[config.mk]
export PLATFORM = ihp-sg13g2
export DESIGN_NAME = bbox_scan
export DESIGN_NICKNAME = d
export VERILOG_FILES = /design/src/rtl/bbox_scan_pkg.sv /design/src/rtl/bbox_sipo9.sv /design/src/rtl/bbox_scan.sv
export SDC_FILE = /design/constraint.sdc
export NUM_CORES = 1
export LEC_CHECK = 0
export BUFFER_PORTS_ARGS = -buffer_cell sg13g2_buf_1
export CAP_MARGIN = 5
export CORE_MARGIN = 22
export CORE_UTILIZATION = 27
export CTS_CLUSTER_DIAMETER = 120
export DETAILED_ROUTE_END_ITERATION = 8
export PLACE_DENSITY = 0.53
export SYNTH_ARGS = -nofsm -noshare
export SYNTH_HDL_FRONTEND = slang
export SYNTH_SLANG_ARGS = --single-unit
[constraint.sdc]
create_clock -name clk -period 2.3 [get_ports clk]
set_input_delay 0.115 -clock clk [delete_from_list [all_inputs] [get_ports clk]]
set_output_delay 0.115 -clock clk [all_outputs]
set_load 0.005 [all_outputs]
[src/rtl/bbox_scan_pkg.sv]
`default_nettype none
// ============================================================================
// Module : bbox_scan_pkg
// Desc   : Shared widths and state encoding for the bounding-box raster scanner.
// Rev    : 1.0  initial release
// ============================================================================
package bbox_scan_pkg;
    localparam int COORD_W = 9;
    localparam int CNT_W   = 4;

    typedef enum logic [1:0] {
        ST_IDLE  = 2'd0,
        ST_LOAD  = 2'd1,
        ST_CHECK = 2'd2,
        ST_SCAN  = 2'd3
    } state_t;
endpackage
`default_nettype wire

[src/rtl/bbox_sipo9.sv]
`default_nettype none
// ============================================================================
// Module : bbox_sipo9
// Desc   : MSB-first serial-in/parallel-out shift register with load enable.
// Rev    : 1.0  initial release
// ============================================================================
module bbox_sipo9
    import bbox_scan_pkg::*;
#(
    parameter int WIDTH = COORD_W
) (
    input  logic             clk,
    input  logic             rst_n,
    input  logic             i_en,
    input  logic             i_bit,
    output logic [WIDTH-1:0] o_q
);
    logic [WIDTH-1:0] r_q;

    always_ff @(posedge clk or negedge rst_n) begin
        if (!rst_n) begin
            r_q <= '0;
        end else if (i_en) begin
            r_q <= {r_q[WIDTH-2:0], i_bit};
        end
    end

    assign o_q = r_q;
endmodule
`default_nettype wire

[src/rtl/bbox_scan.sv]
`default_nettype none
// ============================================================================
// Module : bbox_scan
// Desc   : Deserialises four bounds, validates them and raster-scans the box.
// Rev    : 1.0  initial release
// ============================================================================
module bbox_scan
    import bbox_scan_pkg::*;
(
    input  logic               clk,
    input  logic               rst_n,
    input  logic               i_start,
    input  logic               i_xmin,
    input  logic               i_xmax,
    input  logic               i_ymin,
    input  logic               i_ymax,
    input  logic               i_pready,
    output logic [COORD_W-1:0] o_px,
    output logic [COORD_W-1:0] o_py,
    output logic               o_pvalid,
    output logic               o_plast,
    output logic               o_busy,
    output logic               o_done,
    output logic               o_err
);
    state_t             r_state;
    logic [CNT_W-1:0]   r_cnt;
    logic [COORD_W-1:0] r_px;
    logic [COORD_W-1:0] r_py;
    logic               r_pvalid;
    logic               r_busy;
    logic               r_done;
    logic               r_err;

    logic               w_shift_en;
    logic [3:0]         w_bits;
    logic [COORD_W-1:0] w_bound [4];
    logic [COORD_W-1:0] w_xmin, w_xmax, w_ymin, w_ymax;
    logic               w_plast;

    // The MSB is captured on the START edge itself, so shifting begins in IDLE.
    assign w_shift_en = ((r_state == ST_IDLE) && i_start) || (r_state == ST_LOAD);
    assign w_bits     = {i_ymax, i_ymin, i_xmax, i_xmin};

    generate
        for (genvar g = 0; g < 4; g++) begin : g_sipo
            bbox_sipo9 #(.WIDTH(COORD_W)) u_sipo (
                .clk   (clk),
                .rst_n (rst_n),
                .i_en  (w_shift_en),
                .i_bit (w_bits[g]),
                .o_q   (w_bound[g])
            );
        end
    endgenerate

    assign w_xmin  = w_bound[0];
    assign w_xmax  = w_bound[1];
    assign w_ymin  = w_bound[2];
    assign w_ymax  = w_bound[3];
    assign w_plast = r_pvalid && (r_px == w_xmax) && (r_py == w_ymax);

    always_ff @(posedge clk or negedge rst_n) begin
        if (!rst_n) begin
            r_state  <= ST_IDLE;
            r_cnt    <= '0;
            r_px     <= '0;
            r_py     <= '0;
            r_pvalid <= 1'b0;
            r_busy   <= 1'b0;
            r_done   <= 1'b0;
            r_err    <= 1'b0;
        end else begin
            r_done <= 1'b0;
            r_err  <= 1'b0;
            case (r_state)
                ST_IDLE: begin
                    if (i_start) begin
                        r_cnt   <= CNT_W'(1);
                        r_busy  <= 1'b1;
                        r_state <= ST_LOAD;
                    end
                end
                ST_LOAD: begin
                    r_cnt <= r_cnt + CNT_W'(1);
                    if (r_cnt == CNT_W'(8)) begin
                        r_state <= ST_CHECK;
                    end
                end
                ST_CHECK: begin
                    if ((w_xmin > w_xmax) || (w_ymin > w_ymax)) begin
                        r_err   <= 1'b1;
                        r_busy  <= 1'b0;
                        r_state <= ST_IDLE;
                    end else begin
                        r_px     <= w_xmin;
                        r_py     <= w_ymin;
                        r_pvalid <= 1'b1;
                        r_state  <= ST_SCAN;
                    end
                end
                ST_SCAN: begin
                    // Equality is tested before incrementing so 511 never wraps.
                    if (i_pready) begin
                        if (w_plast) begin
                            r_pvalid <= 1'b0;
                            r_done   <= 1'b1;
                            r_busy   <= 1'b0;
                            r_state  <= ST_IDLE;
                        end else if (r_px != w_xmax) begin
                            r_px <= r_px + COORD_W'(1);
                        end else begin
                            r_px <= w_xmin;
                            r_py <= r_py + COORD_W'(1);
                        end
                    end
                end
                default: r_state <= ST_IDLE;
            endcase
        end
    end

    assign o_px     = r_px;
    assign o_py     = r_py;
    assign o_pvalid = r_pvalid;
    assign o_plast  = w_plast;
    assign o_busy   = r_busy;
    assign o_done   = r_done;
    assign o_err    = r_err;
endmodule
`default_nettype wire

[ihp-sg13g2_excerpts/config.mk]
# Excerpt of ihp-sg13g2/config.mk
# A value set with ?= is a default, which the design's own settings replace.
export DONT_USE_CELLS += \
sg13g2_lgcp_1 \
sg13g2_sighold \
sg13g2_slgcp_1 \
sg13g2_dfrbp_2
export IO_PLACER_V ?= Metal2
export IO_PLACER_H ?= Metal3
export MIN_ROUTING_LAYER    ?= Metal2
export MAX_ROUTING_LAYER    ?= Metal5
[ihp-sg13g2_excerpts/tech.lef]
# Excerpt of ihp-sg13g2/lef/sg13g2_tech.lef
LAYER Metal2
  TYPE ROUTING ;
  DIRECTION VERTICAL ;
  PITCH 0.48 ;
  WIDTH 0.20 ;
END Metal2
LAYER Metal3
  TYPE ROUTING ;
  DIRECTION HORIZONTAL ;
  PITCH 0.42 ;
  WIDTH 0.20 ;
END Metal3
LAYER Metal4
  TYPE ROUTING ;
  DIRECTION VERTICAL ;
  PITCH 0.48 ;
  WIDTH 0.20 ;
END Metal4
LAYER Metal5
  TYPE ROUTING ;
  DIRECTION HORIZONTAL ;
  PITCH 0.42 ;
  WIDTH 0.20 ;
END Metal5
# Excerpt of ihp-sg13g2/lef/sg13g2_stdcell.lef
SITE CoreSite
  CLASS CORE ;
  SIZE 0.48 BY 3.78 ;
END CoreSite
[ihp-sg13g2_excerpts/setRC.tcl]
# Excerpt of ihp-sg13g2/setRC.tcl
# Resistance in kohm and capacitance in pF, per um of wire. Final timing uses extracted values instead.
set_layer_rc -layer Metal2 -resistance 2.53519E-03 -capacitance 1.69121E-04
set_layer_rc -layer Metal3 -resistance 1.54329E-03 -capacitance 1.82832E-04
set_layer_rc -layer Metal4 -resistance 6.31424E-04 -capacitance 1.66454E-04
set_layer_rc -layer Metal5 -resistance 6.84051E-04 -capacitance 8.57431E-05
set_wire_rc -signal -resistance 2.07259E-03 -capacitance 1.73072E-04
set_wire_rc -clock -resistance 2.48603E-03 -capacitance 1.44812E-04
[ihp-sg13g2_excerpts/cells.lib]
/* An excerpt, not the whole library; the values are those that the flow read. Cells: for some kinds
   of gate, the type with the most total area after synthesis (run 1). Some cells of the worst setup
   path after synthesis (run 1) are included. Some of that path's arcs have their delay table, with
   only the index points near the path's slews and loads. Of an arc's conditions, only those that
   set its delay on the path are kept. Further tables are examples, with their first few index
   points only. Everything else is left out. */
/* ihp-sg13g2/lib/sg13g2_stdcell_typ_1p20V_25C.lib */
library (sg13g2_stdcell_typ_1p20V_25C) {
  delay_model : table_lookup;
  capacitive_load_unit (1,pf);
  leakage_power_unit : "1pW";
  time_unit : "1ns";
  voltage_unit : "1V";
  nom_temperature : 25;
  nom_voltage : 1.2;
  operating_conditions (sg13g2_stdcell_typ_1p20V_25C) {
    process : 1;
    temperature : 25;
    voltage : 1.2;
  }
  power_lut_template (POWER_7x7ds1) {
    variable_1 : input_transition_time;
    variable_2 : total_output_net_capacitance;
  }
  lu_table_template (TIMING_DELAY_7x7ds1) {
    variable_1 : input_net_transition;
    variable_2 : total_output_net_capacitance;
  }
  power_lut_template (passive_POWER_7x1ds1) {
    variable_1 : input_transition_time;
  }
  cell (sg13g2_a21o_1) {
    area : 12.7008;
    pin (X) {
      direction : "output";
      function : "((A1*A2)+B1)";
      timing () {
        related_pin : "B1";
        timing_sense : positive_unate;
        timing_type : combinational;
        when : "(A1 * !A2)";
        cell_fall (TIMING_DELAY_7x7ds1) {
          index_1 ("0.0186, 0.0966");
          index_2 ("0.001, 0.0234");
          values ( \
            "0.0901402, 0.154753", \
            "0.12255, 0.187535" \
          );
        }
      }
    }
    pin (A1) {
      direction : "input";
      capacitance : 0.00271758;
      rise_capacitance : 0.00270998;
      fall_capacitance : 0.00272519;
    }
    pin (A2) {
      direction : "input";
      capacitance : 0.00280734;
      rise_capacitance : 0.00285139;
      fall_capacitance : 0.00276328;
    }
    pin (B1) {
      direction : "input";
      capacitance : 0.00263163;
      rise_capacitance : 0.00269596;
      fall_capacitance : 0.00256731;
    }
  }
  cell (sg13g2_buf_8) {
    area : 23.5872;
    pin (X) {
      direction : "output";
      function : "A";
      timing () {
        related_pin : "A";
        timing_sense : positive_unate;
        timing_type : combinational;
        cell_fall (TIMING_DELAY_7x7ds1) {
          index_1 ("0.0186, 0.0966, 0.174");
          index_2 ("0.001, 0.1872");
          values ( \
            "0.0630408, 0.128584", \
            "0.100198, 0.166951", \
            "0.124937, 0.193854" \
          );
        }
      }
    }
    pin (A) {
      direction : "input";
      capacitance : 0.00856578;
      rise_capacitance : 0.00870885;
      fall_capacitance : 0.00842272;
    }
  }
  cell (sg13g2_dfrbpq_1) {
    area : 48.9888;
    cell_leakage_power : 510.516;
    pin (Q) {
      direction : "output";
      function : "IQ";
      timing () {
        related_pin : "CLK";
        timing_sense : non_unate;
        timing_type : rising_edge;
        cell_fall (TIMING_DELAY_7x7ds1) {
          index_1 ("0.0186, 0.0966, 0.174");
          index_2 ("0.001, 0.0234");
          values ( \
            "0.154285, 0.209118", \
            "0.191894, 0.246853", \
            "0.217177, 0.272107" \
          );
        }
      }
    }
    pin (CLK) {
      direction : "input";
      capacitance : 0.00276968;
      rise_capacitance : 0.00296935;
      fall_capacitance : 0.00253673;
      internal_power () {
        rise_power (passive_POWER_7x1ds1) {
          index_1 ("0.0186, 0.0966, 0.174");
          values ( \
            "0.0110468, 0.0106605, 0.0106869" \
          );
        }
      }
    }
    pin (D) {
      direction : "input";
      capacitance : 0.00141962;
      rise_capacitance : 0.00140953;
      fall_capacitance : 0.00142972;
    }
    pin (RESET_B) {
      direction : "input";
      capacitance : 0.00508666;
      rise_capacitance : 0.00509659;
      fall_capacitance : 0.00507838;
    }
    ff (IQ,IQN) {
      clear : "RESET_B'";
      clocked_on : "CLK";
      next_state : "D";
    }
  }
  cell (sg13g2_mux2_1) {
    area : 18.144;
    cell_leakage_power : 246.339;
    pin (X) {
      direction : "output";
      function : "(!S*A0)+(S*A1)";
      internal_power () {
        related_pin : "S";
        rise_power (POWER_7x7ds1) {
          index_1 ("0.0186, 0.0966, 0.174");
          index_2 ("0.001, 0.0234, 0.039");
          values ( \
            "0.00907677, 0.00945737, 0.00948487", \
            "0.00898543, 0.00934673, 0.00940513", \
            "0.00895423, 0.00924473, 0.00930633" \
          );
        }
      }
    }
    pin (A0) {
      direction : "input";
      capacitance : 0.00278055;
      rise_capacitance : 0.00282301;
      fall_capacitance : 0.00273808;
    }
    pin (A1) {
      direction : "input";
      capacitance : 0.00288461;
      rise_capacitance : 0.0029269;
      fall_capacitance : 0.00284232;
    }
    pin (S) {
      direction : "input";
      capacitance : 0.00505031;
      rise_capacitance : 0.00509659;
      fall_capacitance : 0.00500403;
    }
  }
  cell (sg13g2_nand4_1) {
    area : 10.8864;
    pin (Y) {
      direction : "output";
      function : "!(A*B*C*D)";
      timing () {
        related_pin : "C";
        timing_sense : negative_unate;
        timing_type : combinational;
        cell_fall (TIMING_DELAY_7x7ds1) {
          index_1 ("0.0186, 0.0966");
          index_2 ("0.001, 0.0234");
          values ( \
            "0.0791897, 0.257114", \
            "0.10484, 0.287102" \
          );
        }
      }
    }
    pin (A) {
      direction : "input";
      capacitance : 0.00287103;
      rise_capacitance : 0.00290247;
      fall_capacitance : 0.00283958;
    }
    pin (B) {
      direction : "input";
      capacitance : 0.00301034;
      rise_capacitance : 0.00310698;
      fall_capacitance : 0.00291369;
    }
    pin (C) {
      direction : "input";
      capacitance : 0.00302907;
      rise_capacitance : 0.00313842;
      fall_capacitance : 0.00291972;
    }
    pin (D) {
      direction : "input";
      capacitance : 0.00299934;
      rise_capacitance : 0.00312127;
      fall_capacitance : 0.00287742;
    }
  }
  cell (sg13g2_o21ai_1) {
    area : 9.072;
    cell_leakage_power : 126.64;
    pin (Y) {
      direction : "output";
      function : "!((A1+A2)*B1)";
    }
    pin (A1) {
      direction : "input";
      capacitance : 0.00337155;
      rise_capacitance : 0.00346418;
      fall_capacitance : 0.00327892;
    }
    pin (A2) {
      direction : "input";
      capacitance : 0.0033406;
      rise_capacitance : 0.00352754;
      fall_capacitance : 0.00315366;
    }
    pin (B1) {
      direction : "input";
      capacitance : 0.00320963;
      rise_capacitance : 0.00329962;
      fall_capacitance : 0.00311964;
    }
  }
  cell (sg13g2_or3_1) {
    area : 12.7008;
    pin (X) {
      direction : "output";
      function : "(A+B+C)";
      timing () {
        related_pin : "A";
        timing_sense : positive_unate;
        timing_type : combinational;
        cell_rise (TIMING_DELAY_7x7ds1) {
          index_1 ("0.0966, 0.174, 0.3294");
          index_2 ("0.001, 0.0234, 0.039");
          values ( \
            "0.105442, 0.173477, 0.217147", \
            "0.133239, 0.202366, 0.245998", \
            "0.174046, 0.245745, 0.289029" \
          );
        }
      }
    }
    pin (A) {
      direction : "input";
      capacitance : 0.00259423;
      rise_capacitance : 0.00260481;
      fall_capacitance : 0.00258366;
    }
    pin (B) {
      direction : "input";
      capacitance : 0.00252763;
      rise_capacitance : 0.00256438;
      fall_capacitance : 0.00249088;
    }
    pin (C) {
      direction : "input";
      capacitance : 0.00240308;
      rise_capacitance : 0.00249939;
      fall_capacitance : 0.00230678;
    }
  }
}
* The excerpt's cells in the synthesized netlist (run 1) *
instances and area
  cell              number  area of all instances (um2)
  dfrbpq_1          64      3135.3
  mux2_1            31      562.5
  o21ai_1           46      417.3
  a21o_1            11      139.7
  buf_8             5       117.9
  nand4_1           10      108.9
  or3_1             2       25.4
  other types (27)  238     2234.8
  total             407     6741.7

* Worst setup path after synthesis (run 1), arc by arc *
OpenSTA, ideal clock, no wires.

launch
  path kind = reg-to-reg
  clock arrival at the launching flip-flop = 0.0000 ns

arc by arc
  cell      timing arc  transitions   input slew (ns)  load (pF)  cell delay (ns)  arrival at the output (ns)
  dfrbpq_1  CLK to Q    rise to fall  0.0000           0.0084     0.1635           0.1635
  buf_8     A to X      fall to fall  0.0358           0.0228     0.0789           0.2424
  nand2b_2  B to Y      fall to rise  0.0247           0.0084     0.0327           0.2751
  nand4_1   C to Y      rise to fall  0.0359           0.0055     0.1208           0.3959
  a21oi_2   B1 to Y     fall to rise  0.0998           0.0064     0.0841           0.4800
  a21oi_1   B1 to Y     rise to fall  0.0653           0.0030     0.0411           0.5211
  a221oi_1  A2 to Y     fall to rise  0.0411           0.0170     0.2703           0.7914
  or3_1     A to X      rise to rise  0.2782           0.0087     0.1850           0.9764
  buf_8     A to X      rise to rise  0.0533           0.0298     0.0841           1.0605
  mux2_1    S to X      rise to fall  0.0298           0.0026     0.1480           1.2085
  a21o_1    B1 to X     fall to fall  0.0344           0.0014     0.0980           1.3065

end of the path
  arrival = 1.3065 ns
  required time = 2.1811 ns
  path slack = 0.8746 ns

==> results of run 1 <==
[critical path: cells and delay by family, from the launching register on]
| kind | cells | cell delay, ps |
|---|---|---|
| buffers and inverters | 1 | 230 |
| DFF | 1 | 260 |
| xor gates and xnor gates | 1 | 120 |
| and+or+nand+nor | 5 | 890 |
| AOI/OAI and AO/OA | 2 | 180 |
[final cells by class]
class	instances	area, µm²	area share [%]
timing repair buffer	64	499.0	6.515
multi-input combinational	286	3123	40.77
clock buffer	17	749.3	9.784
inverter	28	152.4	1.990
sequential	64	3135	40.94
[repair_timing]
item                                   4_1_cts  5_1_grt
setup buffers                                0        0
hold buffers                                 3        0
endpoints found under the hold margin        3        0
[how the worst max path moves through the flow]
stage | startpoint | end | slack [ps] | depth (start not counted)
finish | o_px[2] | o_py[4] | 490 | 9
global placement | o_px[0] | o_py[8] | 450 | 9
CTS | o_px[0] | o_py[4] | 450 | 9
floorplan | g_sipo[3].u_sipo.o_q[5] | o_py[8] | 870 | 10
detailed placement | o_px[0] | o_py[4] | 450 | 9
global route | o_px[2] | o_py[4] | 300 | 9
[power by group through the flow]
stage / combinational, mW / sequential, mW / clock, mW
6_report: 0.191 / 1.63 / 1.43
3_5_place_dp: 0.192 / 1.65 / 0
3_3_place_gp: 0.192 / 1.65 / 0
4_1_cts: 0.196 / 1.63 / 1.45
2_1_floorplan: 0.122 / 1.62 / 0
5_1_grt: 0.218 / 1.64 / 1.50
[cell families (layout without fill, tap and decap cells)]
logic type | after synthesis | count (layout) | synth area share [%]
xor+xnor | 18 | 18 | 3.875
buf+inv | 57 | 109 | 7.186
simple gates | 148 | 148 | 20.40
flops | 64 | 64 | 46.51
mux | 31 | 31 | 8.343
compound gates | 89 | 89 | 13.69
[routing by layer]
| layer | global-route usage [%] | vias to the layer above | wire length, µm | part of all wire, % |
|---|---|---|---|---|
| Metal1 | - | 1574 | - | - |
| Metal4 | 0 | 0 | 357 | 2.7 |
| Metal5 | 0 | - | 0 | 0 |
| Metal2 | 11.40 | 1415 | 7004 | 53 |
| Metal3 | 6.981 | 43 | 5742 | 44 |
[flip-flops by register name (all words and copies together), names as in the netlist]
signal	cells
o_pvalid	1
r_cnt	4
o_px	9
g_sipo.u_sipo.o_q	36
o_py	9
o_done	1
r_state	2
o_err	1
o_busy	1
[cell usage in the layout, fill, tap and decap left out, types with 11 or more instances in the layout]
cell / count
sg13g2_nand3_1: 15
sg13g2_nand2b_1: 19
sg13g2_nor3_1: 14
sg13g2_inv_1: 28
sg13g2_buf_1: 57
sg13g2_dfrbpq_1: 64
sg13g2_nand2_1: 34
sg13g2_a21o_1: 11
sg13g2_nor2_1: 11
sg13g2_buf_16: 16
sg13g2_o21ai_1: 46
sg13g2_xnor2_1: 15
sg13g2_a22oi_1: 15
sg13g2_mux2_1: 31
==> impl_summary.md, run 1 <==
Cells and area
The net count reported at finish is 469. The finished cells cover 7659 µm². The post-route non-filler standard cell count is 459. The area growth from synthesis to layout is 13.59%.

The total of fill cells in the finished design is 1608. The fraction of the core area covered by cells at the end of the flow is 31.29%. The share of cells above drive strength 1 is 6.318%. The number of antenna repair diodes is 0.

Clocking
The number of H-tree branching levels is 4. CTS placed an instance of sg13g2_buf_8 at the clock tree root. TritonCTS built the clock tree. After clock tree synthesis, the clock-pin slew on the worst setup and hold paths is 30 ps.

For this design, the sink count on the clock tree is 64. The clock buffer count from CTS is 17. Counting along the longest clock path gives a buffer depth of 2. The number of gates resized after CTS was 0. Clock latency on the worst-skew pair, taken at its later pin, is 300 ps.

Run status
The flow ran to the end, but the final reports show violations. The final reports fail on fanout limit.

Min path
The startpoint identified for the worst hold timing path is i_xmin. The path class of the tightest hold or removal check is in2reg. The cell depth of the worst hold path is 2. The path with the worst hold slack has its endpoint at g_sipo[0].u_sipo.o_q[0].

Logic synthesis
When the netlist entered floorplanning its net count stood at 415. In the post-synthesis netlist, the biggest area contributors are sg13g2_dfrbpq_1 (47%), sg13g2_mux2_1 (8.3%), sg13g2_o21ai_1 (6.2%), sg13g2_nand2_1 (3.7%), sg13g2_xnor2_1 (3.2%). The mapped netlist covers 6742 µm². The share of the synthesized area in the top cell type is 46.51%. The total of warnings raised by yosys is 1. The synthesized flop and latch total is 64. Sequential elements use 46.51% of the synthesized area. Synthesis handed over a netlist of 407 instances. Synthesis instantiated 34 different standard cells from the library. Counting instances in the post-synthesis netlist gives the leading cell types as sg13g2_dfrbpq_1 (64), sg13g2_o21ai_1 (46), sg13g2_nand2_1 (34), sg13g2_mux2_1 (31), sg13g2_inv_1 (28).

The largest total area in the synthesized netlist belongs to sg13g2_dfrbpq_1. Among all flip-flop cells after synthesis, the most frequent one is sg13g2_dfrbpq_1. The dominant cell by count in the synthesized netlist is sg13g2_dfrbpq_1. The average size of a mapped cell is 16.57 µm².

Critical path
In this design, the stage delay of the slowest critical-path cell is 290 ps. The start of the worst register-to-register path is o_px[2]. The worst setup path is captured at a flop.

The worst register-to-register path ends at o_py[4]. Counting cells, the worst reg-to-reg path comes to 9. The largest individual stage delay along the critical path comes from the cell sg13g2_nor4_2. The critical path goes through xnor2_1 > nand4_1 > nor4_2 > buf_1 > nand4_1 > nor4_1 > a21o_1 > o21ai_1 > nand3_1. The setup slack of the worst register-to-register path is 490 ps.

The maximum fanout along the worst path is 8. The critical path data required time is 2470 ps. The launching element type of the critical path is a flop.

The arrival time reported for the critical path endpoint is 1980 ps. The start-to-end type of the worst setup path is reg2reg. The cell repeated most along the worst path is sg13g2_nand4_1.

Power
Sequential cells account for 50.1% of the total power. For this design the static power due to leakage is 1094 nW. The share of total power dissipated in the clock network is 44.0%. The switching power summed over all nets is 0.5551 mW. Internal power comes to 2.698 mW. Dividing total power by cell area gives a power density of 424.9 nW/µm².

Combinational cells account for 5.9% of the total power. The completed layout was analyzed and its total power is 3.254 mW. Of the total power, the share spent switching nets is 17.06%.

The worst-case IR drop observed on VDD is 2.701 mV.

Floorplan
The floorplan has 41 rows. The overall die area is 40810 µm². From bottom edge to top edge, the die measures 202.0 µm.

The width of the die is 202.0 µm. Across the placement rows, the number of tap cells is 0. Once the floorplan was initialized, standard cells occupied 27.55% of the core. In this run the standard cell core region covers 24470 µm². The top-level port count is 31.

Place
Prior to clock tree synthesis, the placed netlist has a worst setup slack of 452.8 ps. The number of buffers added on ports is 30. The half-perimeter wire length after detailed placement is 10.05 mm. In this run the cell area measured after placement is 6860 µm².

The congestion estimate from routability-driven global placement came to 0.4733. The placed cell count is 439.

Drt
The per-cell routed wire length is 28.55 µm. The first TritonRoute pass finished after 4 iterations. Summed over all layers, the routed wires come to 13.10 mm. The via count normalized by instance count is 6.606. The detailed-route via count is 3032.

The residual antenna-violating net count after detailed routing is 0. After the first detailed-routing iteration, the DRC count stood at 190. The number of design rule violations left after detail routing is 0.

Timing
The actual slew at the worst max-slew pin is 365.7 ps. Setup repair after global routing left no endpoint under its margin. For the final routed database, the setup TNS stands at 0 ps. Hold is met by 18.04 ps. The count of endpoints failing setup in the final report is 0.

The worst clock skew is 7.873 ps. The number of max-fanout violations in the final report is 1. Measured against its own limit, the worst slew margin works out to 85.41%. The worst setup margin is 494.8 ps. Static timing analysis puts the maximum clock frequency at 0.5540 GHz. The hold violation count in the final report is 0. The ratio of final minimum period to clock period is 78.49%. The clock period minus final worst setup slack is 1805 ps. The final-report max-slew violation count is 0.

GRT
The global route total overflow is 0. The global-route total usage across every layer is 4.473%. The pin count of the biggest net entering global routing is 17.

The via count of the first global-routing pass is 3119. The first global-routing pass estimated 20.79 mm of wire. The number of antenna violations at the first check in global routing was 0.

Run
The count of max-cap constraint violations is 0.
No activity file was read; power rests on OpenSTA's default activity.
==> run 2: changes to the inputs <==
--- a/config.mk
+++ b/config.mk
@@ -11,7 +11,7 @@
 export CORE_UTILIZATION = 27
 export CTS_CLUSTER_DIAMETER = 120
 export DETAILED_ROUTE_END_ITERATION = 8
-export PLACE_DENSITY = 0.53
+export PLACE_DENSITY = 0.55
 export SYNTH_ARGS = -nofsm -noshare
 export SYNTH_HDL_FRONTEND = slang
 export SYNTH_SLANG_ARGS = --single-unit
==> constraint.sdc (replaced) <==
create_clock -name clk -period 1.65 [get_ports clk]
set_input_delay 0.0825 -clock clk [delete_from_list [all_inputs] [get_ports clk]]
set_output_delay 0.0825 -clock clk [all_outputs]
set_load 0.005 [all_outputs]
==> run 2 against run 1 <==
- largest power group unchanged
- maximum frequency increased by 16%
- highest routed layer is now Metal5
- utilization increased by 1.6 points
- combinational power increased by 68%
- global-route usage about the same
- total power increased by 40%
- design area increased by 5.0%
- the flow still finishes with violations (fanout limit)
- register-to-register slack got worse by 390 ps
- clock skew increased by 9.9 ps
- count of clock-buffer cells in the layout unchanged
- worst hold slack improved by 40 ps
==> impl_summary.md, run 2 (same netlist as run 1, synthesis figures left out) <==
Run status
Run status: finished, violations left (unchanged). Violations in the final reports: fanout limit (unchanged).

Timing
The hold violation count in the final report is 0 (unchanged). The final-layout setup total negative slack was 0 ps (unchanged). The top achievable clock speed is 0.6452 GHz (was 0.5540 GHz). The count of endpoints failing setup in the final report is 0 (unchanged).

The ratio of final minimum period to clock period was 93.94% (was 78.49%). The worst clock skew is 17.81 ps (was 7.873 ps). The number of max-fanout violations in the final report is 1 (unchanged). The actual slew at the worst max-slew pin is 312.8 ps (was 365.7 ps).

The final-report max-slew violation count came to 0 (unchanged). The tightest slew margin relative to the limit is 87.52% (was 85.41%). The clock period minus final worst setup slack is 1550 ps (was 1805 ps). Unrepaired setup endpoints after global routing: yes (was no).

Clocking
The clock edge transition at the registers on the reported setup and hold paths is 30 ps (about the same). The CTS tree was built (unchanged). The clock buffer count from CTS is 17 (unchanged). The cell at the root of the clock tree is sg13g2_buf_8 (unchanged). The clock latency reported for the late side of the worst-skew pair was 300 ps (about the same). The number of H-tree branching levels came to 4 (unchanged). The largest buffer count on any clock path is 2 (unchanged). The number of sinks handled by clock tree synthesis was 64 (unchanged).

GRT
The pin count of the biggest net entering global routing is 17 (unchanged). The number of antenna violations at the first check in global routing is 0 (unchanged). The first-pass GRT wire length is 20.91 mm (was 20.79 mm). The global-route total usage across every layer is 4.484% (was 4.473%).

The global route total overflow came to 0 (unchanged). The via count of the first global-routing pass came to 3257 (was 3119).

Run
The count of max-cap constraint violations is 0 (unchanged).

Power
The part of the power in registers came to 49.3% (was 50.1%). The combinational cell fraction of total power is 7.0% (was 5.9%). The design internal power is 3.782 mW (was 2.698 mW).

The switching power summed over all nets was 0.7736 mW (was 0.5551 mW). The static power due to leakage is 1069 nW (was 1094 nW). The total power divided by cell area was 566.7 nW/µm² (was 424.9 nW/µm²). The part of the power in the clock network came to 43.7% (was 44.0%). The maximum vdd ir drop is 30.41 mV (was 2.701 mV). The switching share of power is 16.98% (was 17.06%).

Drt
The via count normalized by instance count is 6.341 (was 6.606). The number of detailed-route iterations in the first pass was 4 (unchanged). The detailed-route via count is 3145 (was 3032).

The total wirelength of the detailed-routed design came to 13.38 mm (was 13.10 mm). The residual antenna-violating net count after detailed routing is 0 (unchanged). The number of DRC markers in iteration 0 was 96 (was 190).

The number of design rule violations left after detail routing is 0 (unchanged). The per-cell routed wire length is 26.97 µm (was 28.55 µm).

Place
The global placer's final weighted congestion was 0.4822 (was 0.4733). The placed cell count came to 460 (was 439). The number of buffers added on ports is 30 (unchanged).

The half-perimeter wire length after detailed placement was 10.17 mm (was 10.05 mm). The placed standard-cell area is 7040 µm² (was 6860 µm²).

Critical path
The start-to-end type of the worst setup path is reg2reg (unchanged). Chain of cells forming the critical path: nand2b_1 > a221oi_1 > a21oi_1 > a221oi_1 > buf_2 > o21ai_1 > or3_2 > nand2_2 > buf_4 > a22oi_1 (was xnor2_1 > nand4_1 > nor4_2 > buf_1 > nand4_1 > nor4_1 > a21o_1 > o21ai_1 > nand3_1). The maximum fanout along the worst path is 6 (was 8). The slowest cell on the critical path is sg13g2_or3_2 (was sg13g2_nor4_2). The critical path data required time is 1830 ps (was 2470 ps). The launching element type of the critical path is a flop (unchanged). The cell repeated most along the worst path is sg13g2_a221oi_1 (was sg13g2_nand4_1). The arrival time reported for the critical path endpoint is 1730 ps (was 1980 ps). The nature of the critical path endpoint was a flop (unchanged). The biggest cell delay along the critical path is 260 ps (was 290 ps).

Cells and area
The area of all placed cells without fillers was 8040 µm² (was 7659 µm²). The post-route non-filler standard cell count is 496 (was 459). The flip-flop count of the largest register, all copies and words added was 36 (unchanged). The net count reported at finish is 506 (was 469). The share of cells above drive strength 1 is 9.879% (was 6.318%).

The number of antenna repair diodes is 0 (unchanged). The area growth from synthesis to layout is 19.24% (was 13.59%). The leading cell type in the layout, fill and taps excluded is sg13g2_buf_1 (was sg13g2_dfrbpq_1). Commonest cells after routing, fill and taps aside: sg13g2_buf_1 (81), sg13g2_dfrbpq_1 (60), sg13g2_o21ai_1 (46) (was sg13g2_dfrbpq_1 (64), sg13g2_buf_1 (57), sg13g2_o21ai_1 (46)). The fraction of the core area covered by cells at the end of the flow is 32.85% (was 31.29%).

The total of fill cells in the finished design is 1619 (was 1608).

Floorplan
The overall die area is 40810 µm² (unchanged). The top-level port count is 31 (unchanged). The width of the die came to 202.0 µm (unchanged). The y dimension of the die was 202.0 µm (unchanged). The starting density of the core is 27.55% (unchanged). The site row count is 41 (unchanged).

The core footprint is 24470 µm² (unchanged). The number of well taps is 0 (unchanged).

Min path
The worst min-delay path class is in2async (was in2reg).
[run 2: cell types whose count changed in the layout (fill, tap and decap cells not counted), sizes merged]
cell / delta
dlygate4sd3: +1
buf: +36
[run 2: worst max-delay path: cells and delay by family (launching register included)]
kind | cells | cell delay [ps]
and+or+nand+nor | 3 | 460
buffers and inverters | 2 | 240
AOI/OAI and AO/OA | 5 | 520
DFF | 1 | 190
[run 2: path summary, 6_finish.rpt]
path | startpoint | endpoint | depth (start not counted) | slack [ps]
worst max-delay path | g_sipo[0].u_sipo.o_q[2] | o_px[4] | 10 | 100
worst min-delay path | rst_n | g_sipo[2].u_sipo.o_q[0] | 1 | 60
worst max register to register | g_sipo[0].u_sipo.o_q[2] | o_px[4] | 10 | 100
worst min register to register | g_sipo[2].u_sipo.o_q[5] | g_sipo[2].u_sipo.o_q[5] | 2 | 300
max in group asynchronous | rst_n | o_busy | 3 | 980
min in group clk | i_start | o_busy | 4 | 80
[run 2: final cells by class]
class | count | area (µm²) | share of cell area, %
Sequential cell | 64 | 3143 | 39.09
Inverter | 28 | 152.4 | 1.896
Multi-Input combinational cell | 286 | 3139 | 39.04
Clock buffer | 17 | 749.3 | 9.321
Timing Repair Buffer | 101 | 856.4 | 10.65
[run 2: stage by stage]
step           setup slack [ps]  hold WS (ps)  total power, mW
6_report                  100.1         58.00            4.556
5_1_grt                  -34.72         67.06            4.711
4_1_cts                   50.26         43.61            4.593
3_5_place_dp             -31.41         275.6            2.581
3_3_place_gp              14.53         276.1            2.578
2_1_floorplan             224.6         179.5            2.431
[run 2: power groups by stage]
stage | combinational, mW | sequential [mW] | clock, mW
after floorplan | 0.170 | 2.26 | 0
after global placement | 0.314 | 2.26 | 0
after detailed placement | 0.318 | 2.26 | 0
after CTS | 0.327 | 2.25 | 2.02
after global routing | 0.370 | 2.26 | 2.08
final | 0.320 | 2.25 | 1.99
[run 2: routing by layer]
layer	vias up	GRT usage (%)	routed length, µm
Metal5	-	0	1
Metal4	2	0.07524	278
Metal3	52	7.372	6184
Metal2	1446	10.88	6910
Metal1	1645	-	-
[run 2: repair_timing]
action | in CTS | in global routing
hold buffers | 4 | 0
pin swaps | 0 | 11
resized for setup | 2 | 10
endpoints found under the setup margin | 9 | 21
endpoints found under the hold margin | 4 | 0
setup buffers | 2 | 13
==> run 3: changes to the inputs <==
==> constraint.sdc (replaced) <==
create_clock -name clk -period 1.65 [get_ports clk]
set_input_delay 0.4125 -clock clk [delete_from_list [all_inputs] [get_ports clk]]
set_output_delay 0.4125 -clock clk [all_outputs]
set_load 0.005 [all_outputs]
==> run 3 against run 2 <==
- the run still ends with fanout limit unresolved
- sequential share of layout area down 0.20 points
- non-clock buffer count up 8
- first-iteration DRC count up 68%
- total power up 0.66%
- global-route usage up 0.22 points
- worst setup slack worse by 72 ps
- sequential power about the same
- wire length up 3.9%
- design area up 1.3%
- clock power about the same
- flip-flop and latch count unchanged
- utilization up 0.44 points
- largest cell class unchanged
==> impl_summary.md, run 3 (same netlist as run 1, synthesis figures left out) <==
Clocking
The number of buffers added to fix hold violations after cts is 0 (was 4). The clock latency reported for the late side of the worst-skew pair is 300 ps (about the same). The CTS tree was built (unchanged). The clock edge transition at the registers on the reported setup and hold paths is 30 ps (about the same). The largest buffer count on any clock path is 2 (unchanged). The number of H-tree branching levels is 4 (unchanged). The clock buffer count from CTS is 17 (unchanged).

The number of sinks handled by clock tree synthesis is 64 (unchanged). The cell at the root of the clock tree is sg13g2_buf_8 (unchanged).

Run
The count of max-cap constraint violations is 0 (unchanged).

Power
The static power due to leakage is 1069 nW (about the same). The total power came to 4.587 mW (was 4.556 mW). The maximum vdd ir drop is 6.207 mV (was 30.41 mV).

The total power divided by cell area came to 563.0 nW/µm² (was 566.7 nW/µm²).

Timing
The actual slew at the worst max-slew pin is 277.5 ps (was 312.8 ps). The count of endpoints failing setup in the final report came to 0 (unchanged). The ratio of final minimum period to clock period came to 98.29% (was 93.94%). The final-report max-slew violation count is 0 (unchanged). The tightest slew margin relative to the limit is 88.93% (was 87.52%). The hold violation count in the final report is 0 (unchanged). The minimum hold slack is 298.9 ps (was 58.00 ps). The final-layout setup total negative slack came to 0 ps (unchanged). The number of max-fanout violations in the final report came to 1 (unchanged).

The clock period minus final worst setup slack is 1622 ps (was 1550 ps). Unrepaired setup endpoints after global routing: yes (unchanged). The worst clock skew was 13.50 ps (was 17.81 ps). The top achievable clock speed is 0.6166 GHz (was 0.6452 GHz).

Cells and area
The net count reported at finish is 514 (was 506). The leading cell type in the layout, fill and taps excluded is sg13g2_buf_1 (unchanged). The number of antenna repair diodes is 0 (unchanged).

The area growth from synthesis to layout is 20.83% (was 19.24%). The share of cells above drive strength 1 is 14.29% (was 9.879%). Commonest cells after routing, fill and taps aside: sg13g2_buf_1 (86), sg13g2_o21ai_1 (46), sg13g2_dfrbpq_1 (46) (was sg13g2_buf_1 (81), sg13g2_dfrbpq_1 (60), sg13g2_o21ai_1 (46)). The flip-flop count of the largest register, all copies and words added is 36 (unchanged). The fraction of the core area covered by cells at the end of the flow is 33.29% (was 32.85%).

The area of all placed cells without fillers is 8147 µm² (was 8040 µm²).

GRT
The global route total overflow is 0 (unchanged). The via count of the first global-routing pass is 3323 (was 3257). The global-route total usage across every layer came to 4.701% (was 4.484%). The number of antenna violations at the first check in global routing is 0 (unchanged). The first-pass GRT wire length is 21.80 mm (was 20.91 mm).

The pin count of the biggest net entering global routing is 17 (unchanged).

Critical path
The start of the worst register-to-register path is g_sipo[1].u_sipo.o_q[3] (was g_sipo[0].u_sipo.o_q[2]). The setup slack of the worst register-to-register path is 70 ps (was 100 ps). The maximum fanout along the worst path was 4 (was 6). The nature of the critical path endpoint is an output port (was flop). The arrival time reported for the critical path endpoint is 1210 ps (was 1730 ps). The startpoint of the most critical setup path is g_sipo[3].u_sipo.o_q[7] (was g_sipo[0].u_sipo.o_q[2]). The endpoint of the lowest-slack register-to-register path is o_py[3] (was o_px[4]). The critical path data required time is 1240 ps (was 1830 ps).

The launching element type of the critical path was a flop (unchanged). The path depth of the worst reg2reg path is 11 (was 10). The start-to-end type of the worst setup path was reg2out (was reg2reg).

Floorplan
The number of well taps came to 0 (unchanged). The overall die area is 40810 µm² (unchanged). The y dimension of the die is 202.0 µm (unchanged). The width of the die came to 202.0 µm (unchanged). The top-level port count is 31 (unchanged).

The site row count is 41 (unchanged). The starting density of the core is 27.55% (unchanged). The core footprint is 24470 µm² (unchanged).

Min path
The path with the worst hold slack has its endpoint at g_sipo[2].u_sipo.o_q[5]. The cell depth of the worst hold path is 2. The worst hold path begins at g_sipo[2].u_sipo.o_q[5].

The worst min-delay path class is reg2reg (was in2async).

Run status
Run status: finished, violations left (unchanged). Violations in the final reports: fanout limit (unchanged).

Place
The placed standard-cell area came to 7067 µm² (was 7040 µm²). The number of buffers added on ports is 30 (unchanged). The half-perimeter wire length after detailed placement is 10.36 mm (was 10.17 mm). The global placer's final weighted congestion was 0.4893 (was 0.4822).

Drt
The detailed-route via count is 3169 (was 3145). The number of design rule violations left after detail routing is 0 (unchanged). The number of detailed-route iterations in the first pass is 4 (unchanged).

The residual antenna-violating net count after detailed routing is 0 (unchanged). The number of DRC markers in iteration 0 is 161 (was 96). The per-cell routed wire length is 27.56 µm (was 26.97 µm). The via count normalized by instance count is 6.288 (was 6.341). The total wirelength of the detailed-routed design is 13.89 mm (was 13.38 mm).
[run 3: changes by cell type in the layout (fill, tap and decap cells not counted), sizes merged]
cell,delta
dlygate4sd3,-4
buf,+12
[run 3: per-layer routing]
layer | vias to the layer above | track usage [%] | wire [µm]
Metal1 | 1663 | - | -
Metal2 | 1424 | 11.57 | 7228
Metal3 | 82 | 7.663 | 6266
Metal4 | 0 | 0 | 396
Metal5 | - | 0 | 0
[run 3: report_power, final]
part           internal [mW]  switching, mW
registers               2.19         0.0487
logic                  0.152          0.187
clock network           1.45          0.561
[run 3: worst max path at each step]
stage / end / slack, ps
5_1_grt: o_plast / -90
3_5_place_dp: o_px[2] / -4
2_1_floorplan: o_py[8] / 220
6_report: o_plast / 30
4_1_cts: o_plast / -3
3_3_place_gp: o_px[2] / 10
[run 3: critical path: stages, from the launching register on]
cell	delay, ps
sg13g2_dfrbpq_2	200
sg13g2_xnor2_1	130
sg13g2_nand4_1	150
sg13g2_nor4_2	180
sg13g2_and2_2	170
sg13g2_buf_2	80
[run 3: cell type report]
class	instances	area, µm²
clock buffers	17	749.3
fillers	1598	16330
inverters	28	157.9
multi-input cells	286	3150
flip-flops and latches	64	3168
repair buffers	109	921.7
[run 3: stage by stage]
stage	setup slack (ps)	instances
after CTS	-3.047	490
after global routing	-88.15	504
final	28.20	504
after detailed placement	-3.560	462
after floorplan	224.6	407
after global placement	10.69	462
[run 3: timing repair]
item	in CTS	in global routing
endpoints found under the setup margin	4	20
setup buffers	12	15
pin swaps	9	15
gates resized for setup	16	19
